This run uses the IHP SG13G2 PDK with a modified .lib file. The gates' delay, capacitance and power values were changed, so the results differ from those of the original IHP SG13G2. The other PDK files (.lef, .gds, wire RC) are unchanged.

**config.mk**
```make
export PLATFORM = ihp-sg13g2
export DESIGN_NAME = jk_bank_ctrl
export DESIGN_NICKNAME = d
export VERILOG_FILES = /design/src/rtl/jk_bank_ctrl.sv
export SDC_FILE = /design/constraint.sdc
export NUM_CORES = 1
export LEC_CHECK = 0
export BUFFER_PORTS_ARGS = -buffer_cell sg13g2_buf_2
export CAP_MARGIN = 40
export CORE_MARGIN = 35
export CORE_UTILIZATION = 34
export CTS_CLUSTER_SIZE = 6
export DETAILED_ROUTE_END_ITERATION = 7
export LIB_FILES = /design/modified/sg13g2_stdcell_typ_1p20V_25C.lib
export SETUP_SLACK_MARGIN = 0.1
export SLEW_MARGIN = 40
export SYNTH_ARGS = -nofsm -noshare
export SYNTH_HDL_FRONTEND = slang
export SYNTH_SLANG_ARGS = --single-unit
```
**constraint.sdc**
```tcl
create_clock -name clk -period 4.9 [get_ports clk]
set_input_delay 0.735 -clock clk [delete_from_list [all_inputs] [get_ports clk]]
set_output_delay 0.735 -clock clk [all_outputs]
set_load 0.005 [all_outputs]
```
**src/rtl/jk_bank_ctrl.sv**
```systemverilog
// Command-driven controller for an 8-bit JK flip-flop bank: mask ops (CLEAR/SET/TOGGLE)
// apply for one cycle, COUNT increments the bank N times through the JK inputs.
module jk_bank_ctrl (
    input  logic       clk,
    input  logic       rst,
    input  logic       cmd_valid,
    output logic       cmd_ready,
    input  logic [2:0] cmd_op,
    input  logic [7:0] cmd_arg,
    output logic [7:0] j_out,
    output logic [7:0] k_out,
    output logic [7:0] q,
    output logic       busy,
    output logic       done,
    output logic       wrap
);

    localparam logic [2:0] OP_CLEAR  = 3'b001;
    localparam logic [2:0] OP_SET    = 3'b010;
    localparam logic [2:0] OP_TOGGLE = 3'b011;
    localparam logic [2:0] OP_COUNT  = 3'b100;

    typedef enum logic [1:0] {
        S_IDLE  = 2'd0,
        S_APPLY = 2'd1,
        S_COUNT = 2'd2,
        S_DONE  = 2'd3
    } state_t;

    state_t     r_state;
    logic [2:0] r_op;
    logic [7:0] r_arg;
    logic [7:0] r_remain;
    logic [7:0] r_q;

    logic [7:0] w_t;
    logic [7:0] w_j;
    logic [7:0] w_k;
    logic [7:0] w_q_next;

    // Ripple-carry toggle mask: bit i toggles when all lower bits are 1.
    always_comb begin
        w_t[0] = 1'b1;
        for (int i = 1; i < 8; i++) begin
            w_t[i] = w_t[i-1] & r_q[i-1];
        end
    end

    // NOTE: every always_comb output gets a default first, so no path leaves it unassigned (no latch).
    always_comb begin
        w_j = 8'h00;
        w_k = 8'h00;
        case (r_state)
            S_APPLY: begin
                case (r_op)
                    OP_CLEAR:  w_k = r_arg;
                    OP_SET:    w_j = r_arg;
                    OP_TOGGLE: begin
                        w_j = r_arg;
                        w_k = r_arg;
                    end
                    default: ;
                endcase
            end
            S_COUNT: begin
                w_j = w_t;
                w_k = w_t;
            end
            default: ;
        endcase
    end

    // Per-bit JK rule: 00 hold, 01 clear, 10 set, 11 toggle.
    assign w_q_next = (w_j & ~r_q) | (~w_k & r_q);

    // NOTE: sequential state uses non-blocking assignments so all registers update from pre-edge values.
    always_ff @(posedge clk) begin
        if (rst) begin
            r_state  <= S_IDLE;
            r_op     <= 3'b000;
            r_arg    <= 8'h00;
            r_remain <= 8'h00;
            r_q      <= 8'h00;
        end else begin
            r_q <= w_q_next;
            case (r_state)
                S_IDLE: begin
                    if (cmd_valid) begin
                        r_op  <= cmd_op;
                        r_arg <= cmd_arg;
                        if (cmd_op == OP_COUNT) begin
                            r_remain <= cmd_arg;
                            r_state  <= (cmd_arg == 8'h00) ? S_DONE : S_COUNT;
                        end else begin
                            r_state <= S_APPLY;
                        end
                    end
                end
                S_APPLY: r_state <= S_DONE;
                S_COUNT: begin
                    r_remain <= r_remain - 8'd1;
                    if (r_remain == 8'd1) begin
                        r_state <= S_DONE;
                    end
                end
                S_DONE:  r_state <= S_IDLE;
                default: r_state <= S_IDLE;
            endcase
        end
    end

    assign cmd_ready = (r_state == S_IDLE);
    assign busy      = (r_state != S_IDLE);
    assign done      = (r_state == S_DONE);
    assign wrap      = (r_state == S_COUNT) && (r_q == 8'hFF);
    assign j_out     = w_j;
    assign k_out     = w_k;
    assign q         = r_q;

endmodule

```
**ihp-sg13g2_excerpts/config.mk**
```make
# Some lines of ihp-sg13g2/config.mk
# The design's config.mk overrides what is set with ?=.
export DONT_USE_CELLS += \
sg13g2_lgcp_1 \
sg13g2_sighold \
sg13g2_slgcp_1 \
sg13g2_dfrbp_2
export IO_PLACER_V ?= Metal2
export IO_PLACER_H ?= Metal3
export MIN_ROUTING_LAYER    ?= Metal2
export MAX_ROUTING_LAYER    ?= Metal5
```
**ihp-sg13g2_excerpts/tech.lef**
```lef
# Some lines of ihp-sg13g2/lef/sg13g2_tech.lef
LAYER Metal1
  TYPE ROUTING ;
  DIRECTION HORIZONTAL ;
  PITCH 0.42 ;
  WIDTH 0.16 ;
END Metal1
LAYER Metal2
  TYPE ROUTING ;
  DIRECTION VERTICAL ;
  PITCH 0.48 ;
  WIDTH 0.20 ;
END Metal2
LAYER Metal3
  TYPE ROUTING ;
  DIRECTION HORIZONTAL ;
  PITCH 0.42 ;
  WIDTH 0.20 ;
END Metal3
LAYER Metal4
  TYPE ROUTING ;
  DIRECTION VERTICAL ;
  PITCH 0.48 ;
  WIDTH 0.20 ;
END Metal4
LAYER Metal5
  TYPE ROUTING ;
  DIRECTION HORIZONTAL ;
  PITCH 0.42 ;
  WIDTH 0.20 ;
END Metal5
# Some lines of ihp-sg13g2/lef/sg13g2_stdcell.lef
SITE CoreSite
  CLASS CORE ;
  SIZE 0.48 BY 3.78 ;
END CoreSite
```
**ihp-sg13g2_excerpts/setRC.tcl**
```tcl
# Some lines of ihp-sg13g2/setRC.tcl
# Resistance in kohm and capacitance in pF, per um of wire. Final timing uses extracted values instead.
set_layer_rc -layer Metal2 -resistance 2.53519E-03 -capacitance 1.69121E-04
set_layer_rc -layer Metal3 -resistance 1.54329E-03 -capacitance 1.82832E-04
set_layer_rc -layer Metal4 -resistance 6.31424E-04 -capacitance 1.66454E-04
set_layer_rc -layer Metal5 -resistance 6.84051E-04 -capacitance 8.57431E-05
set_wire_rc -signal -resistance 2.07259E-03 -capacitance 1.73072E-04
set_wire_rc -clock -resistance 2.48603E-03 -capacitance 1.44812E-04
```
**ihp-sg13g2_excerpts/modified/cells.lib**
```liberty
/* modified .lib (not the original values) */
/* An excerpt, not the whole library; the values are the modified ones that the flow read. Cells:
   for some kinds of gate, the type with the most instances after synthesis of run 1. Some cells of
   the worst setup path after layout of run 1 are included. Delay tables are given for some arcs of
   that path, cut to the rows and columns near its slews and loads. Where several tables fit an
   arc's edges, the slowest sets its delay; tables that set no delay on this path are left out.
   Further tables are examples, with their first few index points only. Everything else is left out.
   */
/* /design/modified/sg13g2_stdcell_typ_1p20V_25C.lib (modified) */
library (sg13g2_stdcell_typ_1p20V_25C) {
  delay_model : table_lookup;
  capacitive_load_unit (1,pf);
  leakage_power_unit : "1pW";
  time_unit : "1ns";
  voltage_unit : "1V";
  input_threshold_pct_fall : 50;
  input_threshold_pct_rise : 50;
  nom_voltage : 1.2;
  output_threshold_pct_fall : 50;
  output_threshold_pct_rise : 50;
  slew_lower_threshold_pct_fall : 20;
  slew_lower_threshold_pct_rise : 20;
  slew_upper_threshold_pct_fall : 80;
  slew_upper_threshold_pct_rise : 80;
  power_lut_template (POWER_7x7ds1) {
    variable_1 : input_transition_time;
    variable_2 : total_output_net_capacitance;
  }
  lu_table_template (TIMING_DELAY_7x7ds1) {
    variable_1 : input_net_transition;
    variable_2 : total_output_net_capacitance;
  }
  power_lut_template (passive_POWER_7x1ds1) {
    variable_1 : input_transition_time;
  }
  cell (sg13g2_a21o_1) {
    area : 12.7008;
    pin (X) {
      direction : "output";
      function : "((A1*A2)+B1)";
      max_capacitance : 0.3;
      timing () {
        related_pin : "B1";
        timing_sense : positive_unate;
        timing_type : combinational;
        when : "(A1 * !A2)";
        cell_rise (TIMING_DELAY_7x7ds1) {
          index_1 ("0.174, 0.3294, 0.6408");
          index_2 ("0.001, 0.0234");
          values ( \
            "0.20017, 0.330007", \
            "0.255028, 0.393662", \
            "0.330083, 0.486911" \
          );
        }
      }
    }
    pin (A1) {
      direction : "input";
      capacitance : 0.00323392;
      rise_capacitance : 0.00322488;
      fall_capacitance : 0.00324298;
    }
    pin (A2) {
      direction : "input";
      capacitance : 0.00334073;
      rise_capacitance : 0.00339315;
      fall_capacitance : 0.0032883;
    }
    pin (B1) {
      direction : "input";
      capacitance : 0.00313164;
      rise_capacitance : 0.00320819;
      fall_capacitance : 0.0030551;
    }
  }
  cell (sg13g2_a21oi_1) {
    area : 9.072;
    cell_leakage_power : 99.595;
    pin (Y) {
      direction : "output";
      function : "!((A1*A2)+B1)";
      max_capacitance : 0.3;
      internal_power () {
        related_pin : "B1";
        rise_power (POWER_7x7ds1) {
          index_1 ("0.0186, 0.0966");
          index_2 ("0.001, 0.0234");
          values ( \
            "0.00282212, 0.00338519", \
            "0.00274732, 0.00307201" \
          );
        }
      }
    }
    pin (A1) {
      direction : "input";
      capacitance : 0.00358656;
      rise_capacitance : 0.00355324;
      fall_capacitance : 0.00361988;
    }
    pin (A2) {
      direction : "input";
      capacitance : 0.00362889;
      rise_capacitance : 0.00368403;
      fall_capacitance : 0.00357376;
    }
    pin (B1) {
      direction : "input";
      capacitance : 0.00342517;
      rise_capacitance : 0.00350907;
      fall_capacitance : 0.00334127;
    }
  }
  cell (sg13g2_and2_1) {
    area : 9.072;
    cell_leakage_power : 133.482;
    pin (X) {
      direction : "output";
      function : "(A*B)";
      max_capacitance : 0.3;
      timing () {
        related_pin : "A";
        timing_sense : positive_unate;
        timing_type : combinational;
        cell_rise (TIMING_DELAY_7x7ds1) {
          index_1 ("0.0186, 0.0966, 0.174");
          index_2 ("0.001, 0.0234");
          values ( \
            "0.105413, 0.21478", \
            "0.156595, 0.26751", \
            "0.190181, 0.30241" \
          );
        }
      }
    }
    pin (A) {
      direction : "input";
      capacitance : 0.00251713;
      rise_capacitance : 0.00251893;
      fall_capacitance : 0.00251533;
    }
    pin (B) {
      direction : "input";
      capacitance : 0.00251076;
      rise_capacitance : 0.0025636;
      fall_capacitance : 0.00245791;
    }
  }
  cell (sg13g2_buf_2) {
    area : 9.072;
    cell_leakage_power : 116.189;
    pin (X) {
      direction : "output";
      function : "A";
      max_capacitance : 0.6;
      timing () {
        related_pin : "A";
        timing_sense : positive_unate;
        timing_type : combinational;
        cell_rise (TIMING_DELAY_7x7ds1) {
          index_1 ("0.0966, 0.174, 0.3294");
          index_2 ("0.001, 0.0468");
          values ( \
            "0.156159, 0.275087", \
            "0.196614, 0.318016", \
            "0.255163, 0.383627" \
          );
        }
      }
    }
    pin (A) {
      direction : "input";
      capacitance : 0.00240972;
      rise_capacitance : 0.00244996;
      fall_capacitance : 0.00236948;
    }
  }
  cell (sg13g2_dfrbpq_1) {
    area : 48.9888;
    cell_leakage_power : 571.778;
    pin (Q) {
      direction : "output";
      function : "IQ";
      max_capacitance : 0.3;
      timing () {
        related_pin : "CLK";
        timing_sense : non_unate;
        timing_type : rising_edge;
        cell_fall (TIMING_DELAY_7x7ds1) {
          index_1 ("0.0186, 0.0966");
          index_2 ("0.0234, 0.039");
          values ( \
            "0.347136, 0.404593", \
            "0.409776, 0.467461" \
          );
        }
      }
    }
    pin (CLK) {
      direction : "input";
      capacitance : 0.00271429;
      rise_capacitance : 0.00290996;
      fall_capacitance : 0.002486;
      internal_power () {
        rise_power (passive_POWER_7x1ds1) {
          index_1 ("0.0186, 0.0966, 0.174");
          values ( \
            "0.0215413, 0.020788, 0.0208395" \
          );
        }
      }
    }
    pin (D) {
      direction : "input";
      capacitance : 0.00139123;
      rise_capacitance : 0.00138134;
      fall_capacitance : 0.00140113;
    }
    pin (RESET_B) {
      direction : "input";
      capacitance : 0.00498493;
      rise_capacitance : 0.00499466;
      fall_capacitance : 0.00497681;
    }
    ff (IQ,IQN) {
      clear : "RESET_B'";
      clocked_on : "CLK";
      next_state : "D";
    }
  }
  cell (sg13g2_inv_1) {
    area : 5.4432;
    cell_leakage_power : 40.322;
    pin (Y) {
      direction : "output";
      function : "!(A)";
      max_capacitance : 0.3;
      timing () {
        related_pin : "A";
        timing_sense : negative_unate;
        timing_type : combinational;
        cell_rise (TIMING_DELAY_7x7ds1) {
          index_1 ("0.0186, 0.0966");
          index_2 ("0.001, 0.0234");
          values ( \
            "0.0405125, 0.167247", \
            "0.0784718, 0.250937" \
          );
        }
      }
    }
    pin (A) {
      direction : "input";
      capacitance : 0.00318287;
      rise_capacitance : 0.00324031;
      fall_capacitance : 0.00312544;
    }
  }
  cell (sg13g2_mux2_1) {
    area : 18.144;
    cell_leakage_power : 293.143;
    pin (X) {
      direction : "output";
      function : "(!S*A0)+(S*A1)";
      max_capacitance : 0.3;
      timing () {
        related_pin : "A0";
        timing_sense : positive_unate;
        timing_type : combinational;
        cell_rise (TIMING_DELAY_7x7ds1) {
          index_1 ("0.0186, 0.0966");
          index_2 ("0.001, 0.0234");
          values ( \
            "0.104979, 0.198819", \
            "0.152169, 0.246451" \
          );
        }
      }
    }
    pin (A0) {
      direction : "input";
      capacitance : 0.00344788;
      rise_capacitance : 0.00350053;
      fall_capacitance : 0.00339522;
    }
    pin (A1) {
      direction : "input";
      capacitance : 0.00357692;
      rise_capacitance : 0.00362936;
      fall_capacitance : 0.00352448;
    }
    pin (S) {
      direction : "input";
      capacitance : 0.00626238;
      rise_capacitance : 0.00631977;
      fall_capacitance : 0.006205;
    }
  }
  cell (sg13g2_nand2_1) {
    area : 7.2576;
    cell_leakage_power : 77.1833;
    pin (Y) {
      direction : "output";
      function : "!(A*B)";
      max_capacitance : 0.3;
      internal_power () {
        related_pin : "B";
        rise_power (POWER_7x7ds1) {
          index_1 ("0.0186, 0.0966");
          index_2 ("0.001, 0.0234");
          values ( \
            "0.00212915, 0.00229019", \
            "0.00196264, 0.0021416" \
          );
        }
      }
    }
    pin (A) {
      direction : "input";
      capacitance : 0.00354969;
      rise_capacitance : 0.003601;
      fall_capacitance : 0.00349839;
    }
    pin (B) {
      direction : "input";
      capacitance : 0.00366309;
      rise_capacitance : 0.00380812;
      fall_capacitance : 0.00351805;
    }
  }
  cell (sg13g2_nand2b_2) {
    area : 14.5152;
    pin (Y) {
      direction : "output";
      function : "!(!A_N*B)";
      max_capacitance : 0.6;
      timing () {
        related_pin : "A_N";
        timing_sense : positive_unate;
        timing_type : combinational;
        cell_fall (TIMING_DELAY_7x7ds1) {
          index_1 ("0.0966, 0.174");
          index_2 ("0.001, 0.0468");
          values ( \
            "0.249669, 0.462327", \
            "0.30302, 0.518295" \
          );
        }
      }
    }
    pin (A_N) {
      direction : "input";
      capacitance : 0.00270561;
      rise_capacitance : 0.00274547;
      fall_capacitance : 0.00266575;
    }
    pin (B) {
      direction : "input";
      capacitance : 0.00690726;
      rise_capacitance : 0.00702131;
      fall_capacitance : 0.00679322;
    }
  }
  cell (sg13g2_nor2_1) {
    area : 7.2576;
    cell_leakage_power : 85.4112;
    pin (Y) {
      direction : "output";
      function : "!(A+B)";
      max_capacitance : 0.3;
    }
    pin (A) {
      direction : "input";
      capacitance : 0.00252376;
      rise_capacitance : 0.00250011;
      fall_capacitance : 0.00254742;
    }
    pin (B) {
      direction : "input";
      capacitance : 0.00242282;
      rise_capacitance : 0.002484;
      fall_capacitance : 0.00236163;
    }
  }
  cell (sg13g2_nor4_1) {
    area : 10.8864;
    pin (Y) {
      direction : "output";
      function : "!(A+B+C+D)";
      max_capacitance : 0.3;
      timing () {
        related_pin : "A";
        timing_sense : negative_unate;
        timing_type : combinational;
        cell_rise (TIMING_DELAY_7x7ds1) {
          index_1 ("0.0966, 0.174, 0.3294");
          index_2 ("0.001, 0.0234, 0.039");
          values ( \
            "0.197625, 0.572142, 0.829507", \
            "0.221217, 0.599175, 0.857049", \
            "0.253428, 0.647021, 0.905717" \
          );
        }
      }
    }
    pin (A) {
      direction : "input";
      capacitance : 0.002479;
      rise_capacitance : 0.00245049;
      fall_capacitance : 0.0025075;
    }
    pin (B) {
      direction : "input";
      capacitance : 0.00249249;
      rise_capacitance : 0.00248491;
      fall_capacitance : 0.00250006;
    }
    pin (C) {
      direction : "input";
      capacitance : 0.00246703;
      rise_capacitance : 0.00247852;
      fall_capacitance : 0.00245554;
    }
    pin (D) {
      direction : "input";
      capacitance : 0.00235105;
      rise_capacitance : 0.0024273;
      fall_capacitance : 0.00227481;
    }
  }
  cell (sg13g2_o21ai_1) {
    area : 9.072;
    cell_leakage_power : 100.046;
    pin (Y) {
      direction : "output";
      function : "!((A1+A2)*B1)";
      max_capacitance : 0.3;
      timing () {
        related_pin : "A1";
        timing_sense : negative_unate;
        timing_type : combinational;
        cell_rise (TIMING_DELAY_7x7ds1) {
          index_1 ("0.0186, 0.0966");
          index_2 ("0.001, 0.0234");
          values ( \
            "0.0795414, 0.266116", \
            "0.113464, 0.304678" \
          );
        }
      }
    }
    pin (A1) {
      direction : "input";
      capacitance : 0.00276467;
      rise_capacitance : 0.00284063;
      fall_capacitance : 0.00268871;
    }
    pin (A2) {
      direction : "input";
      capacitance : 0.00273929;
      rise_capacitance : 0.00289258;
      fall_capacitance : 0.002586;
    }
    pin (B1) {
      direction : "input";
      capacitance : 0.0026319;
      rise_capacitance : 0.00270569;
      fall_capacitance : 0.0025581;
    }
  }
  cell (sg13g2_or2_1) {
    area : 9.072;
    cell_leakage_power : 106.852;
    pin (X) {
      direction : "output";
      function : "(A+B)";
      max_capacitance : 0.3;
      timing () {
        related_pin : "A";
        timing_sense : positive_unate;
        timing_type : combinational;
        cell_rise (TIMING_DELAY_7x7ds1) {
          index_1 ("0.0186, 0.0966, 0.174");
          index_2 ("0.001, 0.0234");
          values ( \
            "0.102024, 0.221437", \
            "0.16929, 0.289651", \
            "0.21267, 0.334604" \
          );
        }
      }
    }
    pin (A) {
      direction : "input";
      capacitance : 0.00207375;
      rise_capacitance : 0.00206581;
      fall_capacitance : 0.00208168;
    }
    pin (B) {
      direction : "input";
      capacitance : 0.00192958;
      rise_capacitance : 0.00197313;
      fall_capacitance : 0.00188603;
    }
  }
  cell (sg13g2_tiehi) {
    area : 7.2576;
    cell_leakage_power : 36.001;
    pin (L_HI) {
      direction : "output";
      function : "1";
    }
  }
  cell (sg13g2_xnor2_1) {
    area : 14.5152;
    cell_leakage_power : 134.389;
    pin (Y) {
      direction : "output";
      function : "!(A^B)";
      max_capacitance : 0.3;
      timing () {
        related_pin : "A";
        timing_sense : non_unate;
        timing_type : combinational;
        cell_rise (TIMING_DELAY_7x7ds1) {
          index_1 ("0.0186, 0.0966, 0.174");
          index_2 ("0.001, 0.0234");
          values ( \
            "0.0620116, 0.212513", \
            "0.0934091, 0.249185", \
            "0.112914, 0.280858" \
          );
        }
      }
    }
    pin (A) {
      direction : "input";
      capacitance : 0.00545314;
      rise_capacitance : 0.00548533;
      fall_capacitance : 0.00542094;
    }
    pin (B) {
      direction : "input";
      capacitance : 0.00493566;
      rise_capacitance : 0.00495632;
      fall_capacitance : 0.004915;
    }
  }
}
```
(results with the modified .lib)
**After elaboration in Yosys (flattened, before gate mapping)**

Index checks and enable logic that the tools add are counted.

- Register bits after elaboration: 29
- Word-level logic and storage cells: 51
- Bits of input ports: 14

- Bitwise gates (word level): 11
- Equal/unequal tests: 12
- Reductions and logical operators: 10
- Multiplexer cells: 12
- Add/sub/neg operators: 1

Operator list:

| cell | number |
|---|---|
| 8-bit case mux with 2 select lines | 3 |
| 8-bit 2-to-1 mux | 4 |
| 8-bit bitwise AND | 2 |
| 8-bit NOT | 2 |
| 8-bit by 1-bit equality test with 1-bit output, second input constant | 1 |
| 8-bit equality test, second input constant | 1 |
| 8-bit logical NOT | 1 |
| 8-bit bitwise OR | 1 |
| 2-bit case mux with 4 select lines | 1 |
| 8-bit by 1-bit subtractor with 8-bit output, second input constant | 1 |
| 1-bit bitwise AND | 6 |
| 3-bit by 2-bit equality test with 1-bit output, second input constant | 2 |
| 2-bit 2-to-1 mux | 3 |
| 2-bit equality test, second input constant | 2 |
| 2-bit inequality test, second input constant | 2 |
| 2-bit AND reduction | 2 |
| 2-bit nonzero test | 2 |
| 2-bit OR reduction | 2 |
| 3-bit by 1-bit equality test with 1-bit output, second input constant | 1 |
| 3-bit equality test, second input constant | 1 |
| 3-bit AND reduction | 1 |
| 2-bit by 1-bit equality test with 1-bit output, second input constant | 1 |
| 2-bit logical NOT | 1 |
| 2-bit by 1-bit inequality test with 1-bit output, second input constant | 1 |
| 2 further kinds | 2 |

**Longest topological paths before layout**

Gate-level depths: netlist of run 1.

- Depth in word-level cells: 10
- Depth in mapped cells: 7
- Gate-level depth less buffers: 5

**Least setup slack after synthesis of run 1**

OpenSTA, ideal clock, no wires.

- Path type: input to register
- From: input port cmd_op[0]
- To: register r_remain[0]
- Arrival time: 1.883 ns
- Stages: 5
- Library setup time: 0.282 ns
- Slack: 2.735 ns
- Required time: 4.618 ns
- Path through: nor2_2 > nand3_1 > a21oi_2 > a21oi_2 > a221oi_1

- Longest elaborated chain between the ends: 3

RTL lines:

| item | RTL line | source |
|---|---|---|
| from (decl) | 8 | `input logic [2:0] cmd_op,` |
| 3-bit equality test | 91 | `if (cmd_op == OP_COUNT) begin` |
| 2-bit by 1-bit inequality test with 1-bit output (no line) | -- |  |
| 3-bit AND reduction (no line) | -- |  |
| to (signal assigned) | 92 | `r_remain <= cmd_arg;` |
| to (signal assigned) | 101 | `r_remain <= r_remain - 8'd1;` |
| to (decl) | 33 | `logic [7:0] r_remain;` |

No other way between the ends.
A chain may end at the register's enable or synchronous reset.

**Worst setup path after layout of run 1**

- From: register r_state[0]
- To: output port j_out[7]

- Longest elaborated chain between the ends: 2

RTL lines:

| item | RTL line | source |
|---|---|---|
| from (decl) | 30 | `state_t r_state;` |
| from (signal assigned) | 93 | `r_state <= (cmd_arg == 8'h00) ? S_DONE : S_COUNT;` |
| 2-bit equality test or 2-bit by 1-bit equality test with 1-bit output (tied branches) | 53 | `case (r_state)` |
| 8-bit case mux with 2 select lines * | 53 |  |
| to (decl) | 10 | `output logic [7:0] j_out,` |

Mark *: on every way between the ends. The rest lies on a longest branch, timed or not.

**Use of the excerpt's cells after synthesis of run 1**

Instances and area:

| cell | number | area (µm²) |
|---|---|---|
| nand2_1 | 34 | 246.8 |
| dfrbpq_1 | 29 | 1420.7 |
| a21oi_1 | 25 | 226.8 |
| nor2_1 | 17 | 123.4 |
| inv_1 | 14 | 76.2 |
| a21o_1 | 11 | 139.7 |
| o21ai_1 | 11 | 99.8 |
| mux2_1 | 10 | 181.4 |
| buf_2 | 7 | 63.5 |
| and2_1 | 6 | 54.4 |
| nor4_1 | 5 | 54.4 |
| nand2b_2 | 1 | 14.5 |
| xnor2_1 | 1 | 14.5 |
| or2_1 | 1 | 9.1 |
| tiehi | 1 | 7.3 |
| other types (15) | 36 | 413.6 |
| all cells | 209 | 3146.1 |

**Slew, load and delay along the final worst setup path of run 1**

Loads are pin plus wire capacitance. Wire resistance can move a delay away from a plain table lookup.

- Path type: register to output
- Launch clock arrival: 0.3867 ns

Arcs:

| cell | pins | edge in and out | input wire delay (ns) | slew at the input (ns) | fanout | load capacitance (pF) | arc delay (ns) | output arrival (ns) |
|---|---|---|---|---|---|---|---|---|
| dfrbpq_1 | CLK -> Q | rise -> fall | 0.0000 | 0.0599 | 7 | 0.0246 | 0.3848 | 0.7714 |
| nand2b_2 | A_N -> Y | fall -> fall | 0.0001 | 0.1351 | 7 | 0.0344 | 0.4316 | 1.2032 |
| nor4_1 | A -> Y | fall -> rise | 0.0007 | 0.2643 | 3 | 0.0166 | 0.5100 | 1.7139 |
| a21o_1 | B1 -> X | rise -> rise | 0.0002 | 0.4724 | 2 | 0.0091 | 0.3426 | 2.0567 |
| buf_2 | A -> X | rise -> rise | 0.0001 | 0.1138 | 1 | 0.0100 | 0.1885 | 2.2454 |

- Arrival time: 2.2455 ns
- Required time: 4.1650 ns
- Slack: 1.9195 ns

(results with the modified .lib)
==> impl_metrics.prom, run 1 <==
# TYPE chip_impl_metric gauge
chip_impl_metric{name="synth_seq_cells",unit=""} 29
chip_impl_metric{name="die_area",unit="um^2"} 27600
chip_impl_info{name="synth_area_leader_cell",value="dfrbpq_1"} 1
chip_impl_metric{name="worstHoldPathCells",unit=""} 1
chip_impl_info{name="min-delay-path-class",value="register to register"} 1
chip_impl_metric{name="final_max_slew_viol_count",unit=""} 0
chip_impl_metric{name="port-buffer-count",unit=""} 41
chip_impl_metric{name="p_leak",unit="uW"} 0.208
chip_impl_info{name="cp-endpoint",value="j_out[7]"} 1
chip_impl_metric{name="finalWorstPathRequiredPeriod",unit="ns"} 2.98
chip_impl_metric{name="drv_cap",unit=""} 0
chip_impl_info{name="crit_family",value="simple AND/OR/NAND/NOR gates"} 1
chip_impl_metric{name="dp_cells",unit=""} 275
chip_impl_metric{name="synth.yosys.warnings",unit=""} 1
chip_impl_info{name="timing.critical_path.slowest_stage_cell",value="nor4_1"} 1
chip_impl_metric{name="synth_mux_area_share",unit="%"} 5.77
chip_impl_metric{name="ctsLongestPathBuffers",unit=""} 2
chip_impl_metric{name="postSynthAreaPerCell",unit="um^2"} 15.1
chip_impl_metric{name="router_iterations_before_antenna_repair",unit=""} 4
chip_impl_metric{name="drt_wl_total",unit="um"} 7300
chip_impl_metric{name="floorplan.die.width",unit="um"} 166
chip_impl_metric{name="clkSinkCount",unit=""} 29
chip_impl_info{name="kind_of_launch_point_of_the_worst_setup_path",value="register"} 1
chip_impl_metric{name="grt_overflow_total",unit=""} 0
chip_impl_info{name="timing.hold.worst.start",value="q[7]$_SDFF_PP0_"} 1
chip_impl_metric{name="cp_data_required_time",unit="ns"} 4.16
chip_impl_metric{name="fin_crit_share",unit="%"} 60.8
chip_impl_metric{name="tapcell.inserted",unit=""} 0
chip_impl_metric{name="synth_cell_type_count",unit=""} 30
chip_impl_metric{name="finish.cell_count_without_fillers",unit=""} 287
chip_impl_metric{name="compound_gate_portion_of_the_synthesized_area",unit="%"} 18.2
chip_impl_metric{name="number_of_antenna_violations_at_the_first_check_in_global_routing",unit=""} 0
chip_impl_info{name="path_class",value="register to primary output"} 1
chip_impl_metric{name="finalSetupViolCount",unit=""} 0
chip_impl_info{name="yosys-top-cells-count",value="nand2_1 (34), dfrbpq_1 (29), a21oi_1 (25)"} 1
chip_impl_metric{name="reg2reg_slack",unit="ns"} 2.64
chip_impl_info{name="regToRegStartpoint",value="r_state[1]$_SDFFE_PP0P_"} 1
chip_impl_metric{name="p_per_area",unit="nW/um^2"} 241
chip_impl_metric{name="post-route-drc-count",unit=""} 0
chip_impl_metric{name="wire_per_inst",unit="um"} 25.4
chip_impl_info{name="setup_repair_after_global_routing_missed_its_margin",value="no"} 1
chip_impl_metric{name="timing.fmax",unit="MHz"} 336
chip_impl_metric{name="final-hold-violation-count",unit=""} 0
chip_impl_metric{name="post_synth_instance_area",unit="um^2"} 3150
chip_impl_metric{name="core_region_area",unit="um^2"} 8710
chip_impl_metric{name="final_replace_weighted_congestion",unit=""} 0.501
chip_impl_metric{name="area_overhead_vs_synth",unit="%"} 21.1
chip_impl_metric{name="route.detailed.vias_per_inst",unit=""} 5.42
chip_impl_metric{name="numCtsBuffers",unit=""} 9
chip_impl_metric{name="ir_worst_vdd",unit="uV"} 1520
chip_impl_metric{name="arrival",unit="ns"} 2.25
chip_impl_metric{name="antenna-diode-count",unit=""} 0
chip_impl_metric{name="clkTransAtPathRegs",unit="ns"} 0.07
chip_impl_metric{name="drtIter0Drc",unit=""} 58
chip_impl_info{name="worst_r2r_endpoint",value="r_arg[0]$_SDFFE_PP0P_"} 1
chip_impl_metric{name="synth_cells",unit=""} 209
chip_impl_metric{name="insertion_delay",unit="ns"} 0.40
chip_impl_metric{name="largest_net_degree_at_the_start_of_global_routing",unit=""} 9
chip_impl_info{name="synth.area.top_cells",value="dfrbpq_1 (45%), nand2_1 (7.8%), a21oi_1 (7.2%)"} 1
chip_impl_metric{name="hpwl",unit="um"} 6030
chip_impl_info{name="tritoncts",value="done"} 1
chip_impl_metric{name="fin_nets",unit=""} 300
chip_impl_metric{name="synth_sequential_area_ratio",unit="%"} 45.2
chip_impl_info{name="synth_comb_area_leader",value="simple AND/OR/NAND/NOR gates"} 1
chip_impl_metric{name="worst-path-buf-inv",unit=""} 1
chip_impl_metric{name="floorplan.rows",unit=""} 24
chip_impl_info{name="worstSetupEndpointType",value="primary output"} 1
chip_impl_metric{name="cp_num_cells",unit=""} 4
chip_impl_metric{name="fin_worst_skew",unit="ns"} 0.00893
chip_impl_info{name="worst_setup_path_startpoint",value="r_state[0]$_SDFFE_PP0P_"} 1
chip_impl_metric{name="route.vias.total",unit=""} 1555
chip_impl_info{name="run_status",value="finished, final reports clean"} 1
chip_impl_info{name="root_buffer",value="buf_4"} 1
chip_impl_metric{name="drv_fanout",unit=""} 0
chip_impl_metric{name="slew_headroom",unit="%"} 76.4
chip_impl_metric{name="post_cts.resized_instances",unit=""} 0
chip_impl_info{name="synth_flop_cell",value="dfrbpq_1"} 1
chip_impl_metric{name="worstPathMaxFanout",unit=""} 7
chip_impl_metric{name="layout.filler_cells",unit=""} 574
chip_impl_metric{name="post_route_cells_drive_above_1_share",unit="%"} 19.9
chip_impl_metric{name="netlist.area_leader.share",unit="%"} 45.2
chip_impl_metric{name="die-height",unit="um"} 166
chip_impl_metric{name="initial_core_util",unit="%"} 36.1
chip_impl_info{name="critical_path.cell_chain",value="nand2b_2 -> nor4_1 -> a21o_1 -> buf_2"} 1
chip_impl_metric{name="cts_hold_repair.buffers",unit=""} 0
chip_impl_metric{name="worstRegToRegCells",unit=""} 6
chip_impl_metric{name="synth_simple_gate_area_share",unit="%"} 23.9
chip_impl_info{name="yosys.cell_count.top_type",value="nand2_1"} 1
chip_impl_metric{name="grt_first_pass_wirelength",unit="um"} 11000
chip_impl_metric{name="grt_usage",unit="%"} 3.60
chip_impl_metric{name="worst_pin_slew",unit="ns"} 0.591
chip_impl_metric{name="setup_tns",unit="ns"} 0
chip_impl_metric{name="cts_max_level",unit=""} 3
chip_impl_metric{name="yosys.area_share.xor_xnor",unit="%"} 0.461
chip_impl_metric{name="pin_count",unit=""} 42
chip_impl_metric{name="final_antenna_net_count",unit=""} 0
chip_impl_metric{name="post-cts-setup-buffers",unit=""} 0
chip_impl_metric{name="max_stage_delay",unit="ns"} 0.51
chip_impl_metric{name="first_global_vias",unit=""} 1615
worst min path at each step:
stage,slack (ns),endpoint
after floorplan,0.51,r_remain[4]$_SDFFE_PP0P_
after global placement,0.54,q[7]$_SDFF_PP0_
after detailed placement,0.55,q[7]$_SDFF_PP0_
after CTS,0.57,r_remain[7]$_SDFFE_PP0P_
after global routing,0.58,r_remain[7]$_SDFFE_PP0P_
final,0.57,q[7]$_SDFF_PP0_
registers in the layout (all words and copies together), names as in the netlist:
register  flops
r_op          3
r_state       2
r_arg         8
r_remain      8
q             8
worst register-to-register path, stage by stage (launching register included):
cell	delay, ns
dfrbpq_1	0.37
buf_1	0.31
nor2_2	0.21
nand2_1	0.31
buf_1	0.39
nand2_1	0.23
a21oi_1	0.20
cell type report:
cell class	instances	area (um^2)	share of cell area, %
Inverter	14	76.2	2.00
Tie cell	29	210	5.52
Clock buffer	9	131	3.43
Clock inverter	3	16.3	0.429
Sequential cell	29	1420	37.3
Multi-Input combinational cell	153	1520	39.9
Timing Repair Buffer	50	437	11.5
routing by layer:
| metal | GRT usage, % | part of all wire (%) | vias up | wire length [um] |
|---|---|---|---|---|
| Metal5 | 0 | 0 | - | 0 |
| Metal4 | 0 | 1.5 | 0 | 109 |
| Metal3 | 5.58 | 42 | 21 | 3050 |
| Metal2 | 9.21 | 57 | 674 | 4140 |
| Metal1 | - | - | 860 | - |
cell usage in the layout (no fill, tap or decap):
cell      instances
a21o_1           11
a21oi_1          25
a21oi_2           2
a221oi_1          3
a22oi_1           3
and2_1            6
and3_1            3
and4_1            1
buf_1             9
buf_2            41
buf_4             9
dfrbpq_1         29
inv_1            17
mux2_1           10
nand2_1          34
nand2b_2          1
nand3_1           5
nand3b_1          1
nand4_1           1
nor2_1           17
nor2_2            2
nor2b_1           3
nor3_1            5
nor3_2            2
nor4_1            5
o21ai_1          11
or2_1             1
tiehi            29
xnor2_1           1
metrics by stage:
stage               setup slack [ns]  power (uW)  area [um^2]  hold WS [ns]  utilization [%]
floorplan                       2.73         768         3350         0.507                -
global placement                2.41         794         3660         0.543             42.1
detailed placement              2.38         796         3660         0.549             42.1
CTS                             1.92         922         3810         0.569             43.8
global route                    1.61         945         3810         0.577             43.8
finish                          1.92         917         3810         0.574             43.8
kinds of logic after synthesis:
logic type,after synthesis
and+or+nand+nor,87
AOI/OAI and AO/OA,55
DFF,29
buffers and inverters,26
muxes,10
xor gates and xnor gates,1
other,1
power breakdown:
group	internal [uW]	switching [uW]	total, uW
Sequential	668	11.6	680
Clock	75.7	57.6	133
Combinational	48.7	54.9	104
(Power assumes the default switching activity.)
==> run 2: changes to the inputs <==
- clock period: 4.9 -> 2.7 ns (I/O delays scaled with it)
(results with the modified .lib)
==> impl_metrics.prom, run 2 (synthesis gave the netlist of run 1 again) <==
# TYPE chip_impl_metric gauge
chip_impl_metric{name="report.power.total",unit="uW"} 1680
chip_impl_info{name="regToRegStartpoint",value="r_state[0]$_SDFFE_PP0P_"} 1
chip_impl_metric{name="fin_nets",unit=""} 307
chip_impl_metric{name="fin_crit_share",unit="%"} 89.4
chip_impl_metric{name="fin_worst_hold_slack",unit="ns"} 0.353
chip_impl_metric{name="finalCoreUtilization",unit="%"} 44.7
chip_impl_metric{name="route.detailed.vias_per_inst",unit=""} 5.63
chip_impl_metric{name="tapcell.inserted",unit=""} 0
chip_impl_metric{name="floorplan.die.width",unit="um"} 166
chip_impl_metric{name="post_route_cells_drive_above_1_share",unit="%"} 22.1
chip_impl_metric{name="router_iterations_before_antenna_repair",unit=""} 4
chip_impl_metric{name="numCtsBuffers",unit=""} 9
chip_impl_metric{name="floorplan.rows",unit=""} 24
chip_impl_info{name="path_class",value="register to primary output"} 1
chip_impl_metric{name="grt_first_pass_wirelength",unit="um"} 11400
chip_impl_info{name="crit_family",value="simple AND/OR/NAND/NOR gates"} 1
chip_impl_info{name="timing.hold.worst.start",value="rst"} 1
chip_impl_info{name="min-delay-path-class",value="input pin to register"} 1
chip_impl_metric{name="wire_per_inst",unit="um"} 26.0
chip_impl_metric{name="number_of_antenna_violations_at_the_first_check_in_global_routing",unit=""} 0
chip_impl_metric{name="worst-path-buf-inv",unit=""} 2
chip_impl_metric{name="dpl_cell_area",unit="um^2"} 3680
chip_impl_metric{name="worstPathMaxFanout",unit=""} 6
chip_impl_metric{name="initial_core_util",unit="%"} 36.1
chip_impl_metric{name="insertion_delay",unit="ns"} 0.40
chip_impl_metric{name="first_global_vias",unit=""} 1692
chip_impl_info{name="kind_of_launch_point_of_the_worst_setup_path",value="register"} 1
chip_impl_info{name="root_buffer",value="buf_4"} 1
chip_impl_info{name="setup_repair_after_global_routing_missed_its_margin",value="no"} 1
chip_impl_metric{name="antenna-diode-count",unit=""} 0
chip_impl_metric{name="die-height",unit="um"} 166
chip_impl_metric{name="port-buffer-count",unit=""} 41
chip_impl_metric{name="slew_headroom",unit="%"} 86.1
chip_impl_metric{name="layout.filler_cells",unit=""} 560
chip_impl_metric{name="p_per_area",unit="nW/um^2"} 431
chip_impl_metric{name="clkSinkCount",unit=""} 29
chip_impl_metric{name="finalSetupViolCount",unit=""} 0
chip_impl_info{name="final_common_cell",value="buf_2"} 1
chip_impl_metric{name="ir_worst_vdd",unit="uV"} 3920
chip_impl_metric{name="finalWorstPathRequiredPeriod",unit="ns"} 2.41
chip_impl_metric{name="clkTransAtPathRegs",unit="ns"} 0.07
chip_impl_metric{name="grt_overflow_total",unit=""} 0
chip_impl_metric{name="arrival",unit="ns"} 2.01
chip_impl_metric{name="post-route-drc-count",unit=""} 0
chip_impl_metric{name="drt_wl_total",unit="um"} 7640
chip_impl_info{name="critical_path.cell_chain",value="nand2b_2 -> nor3_2 -> a22oi_1 -> inv_1 -> buf_2"} 1
chip_impl_metric{name="ctsLongestPathBuffers",unit=""} 2
chip_impl_info{name="tritoncts",value="done"} 1
chip_impl_metric{name="worst_pin_slew",unit="ns"} 0.348
chip_impl_metric{name="area_overhead_vs_synth",unit="%"} 23.7
chip_impl_metric{name="final_replace_weighted_congestion",unit=""} 0.503
chip_impl_info{name="timing.critical_path.slowest_stage_cell",value="nand2b_2"} 1
chip_impl_metric{name="grt_usage",unit="%"} 3.68
chip_impl_metric{name="core_region_area",unit="um^2"} 8710
chip_impl_info{name="worstSetupEndpointType",value="primary output"} 1
chip_impl_metric{name="drv_cap",unit=""} 0
chip_impl_metric{name="largest_net_degree_at_the_start_of_global_routing",unit=""} 9
chip_impl_metric{name="pin_count",unit=""} 42
chip_impl_metric{name="hpwl",unit="um"} 6120
chip_impl_metric{name="drtIter0Drc",unit=""} 59
chip_impl_metric{name="cp_data_required_time",unit="ns"} 2.30
chip_impl_metric{name="drv_fanout",unit=""} 0
chip_impl_metric{name="final-hold-violation-count",unit=""} 0
chip_impl_metric{name="timing.fmax",unit="MHz"} 414
chip_impl_metric{name="fin_worst_skew",unit="ns"} 0.00865
chip_impl_metric{name="route.vias.total",unit=""} 1655
chip_impl_metric{name="setup_tns",unit="ns"} 0
chip_impl_info{name="worst_setup_path_startpoint",value="r_state[0]$_SDFFE_PP0P_"} 1
chip_impl_metric{name="area_of_all_placed_cells_without_fillers",unit="um^2"} 3890
chip_impl_metric{name="final_max_slew_viol_count",unit=""} 0
chip_impl_metric{name="cts_max_level",unit=""} 3
chip_impl_metric{name="p_leak",unit="uW"} 0.207
chip_impl_metric{name="die_area",unit="um^2"} 27600
chip_impl_info{name="layout_common_cells",value="buf_2 (42), nand2_1 (33), tiehi (29), dfrbpq_1 (27), a21oi_1 (25)"} 1
chip_impl_metric{name="max_stage_delay",unit="ns"} 0.40
chip_impl_info{name="run_status",value="finished, final reports clean"} 1
chip_impl_metric{name="final_antenna_net_count",unit=""} 0
==> run 2: cell count changes in the layout (fill, tap and decap cells not counted) <==
cell      before  now
and3_1         3    1
buf_1          9   15
and3_2         0    2
dfrbpq_1      29   27
buf_2         41   42
dfrbpq_2       0    2
nor4_1         5    3
nand2_2        0    1
nand2_1       34   33
nor4_2         0    2
==> run 2: where the power goes <==
group | switching (uW) | internal (uW)
registers | 23.5 | 1210
clock network | 109 | 138
logic | 101 | 91.5
==> run 2: final timing paths <==
kind | to | slack, ns | depth (start not counted)
min | r_arg[5]$_SDFFE_PP0P_ | 0.35 | 2
max | j_out[5] | 0.29 | 5
min reg2reg | q[7]$_SDFF_PP0_ | 0.58 | 1
max reg2reg | r_remain[5]$_SDFFE_PP0P_ | 0.39 | 8
==> run 2: repair_timing <==
item / CTS / global route
pin swaps: 0 / 3
hold buffers: 0 / 0
setup endpoints to repair: 7 / 16
setup buffers: 0 / 5
gates resized for setup: 2 / 6
==> run 2: metal layers <==
metal / vias up / routed length [um] / track usage [%]
Metal1: 879 / - / -
Metal5: - / 0 / 0
Metal4: 0 / 133 / 0
Metal3: 25 / 3210 / 5.58
Metal2: 751 / 4290 / 9.57
==> run 2: cell type report <==
type,instances,area (um^2),area share (%)
Clock inverter,3,16.3,0.420
Multi-Input combinational cell,153,1540,39.7
Sequential cell,29,1420,36.6
Clock buffer,9,131,3.36
Timing Repair Buffer,57,490,12.6
Inverter,14,76.2,1.96
Tie cell,29,210,5.41
==> run 2: through the flow <==
step | setup slack (ns) | instances
6_report | 0.286 | 294
3_3_place_gp | 0.423 | 277
5_1_grt | 0.122 | 294
2_1_floorplan | 0.865 | 237
4_1_cts | 0.110 | 289
3_5_place_dp | 0.390 | 277
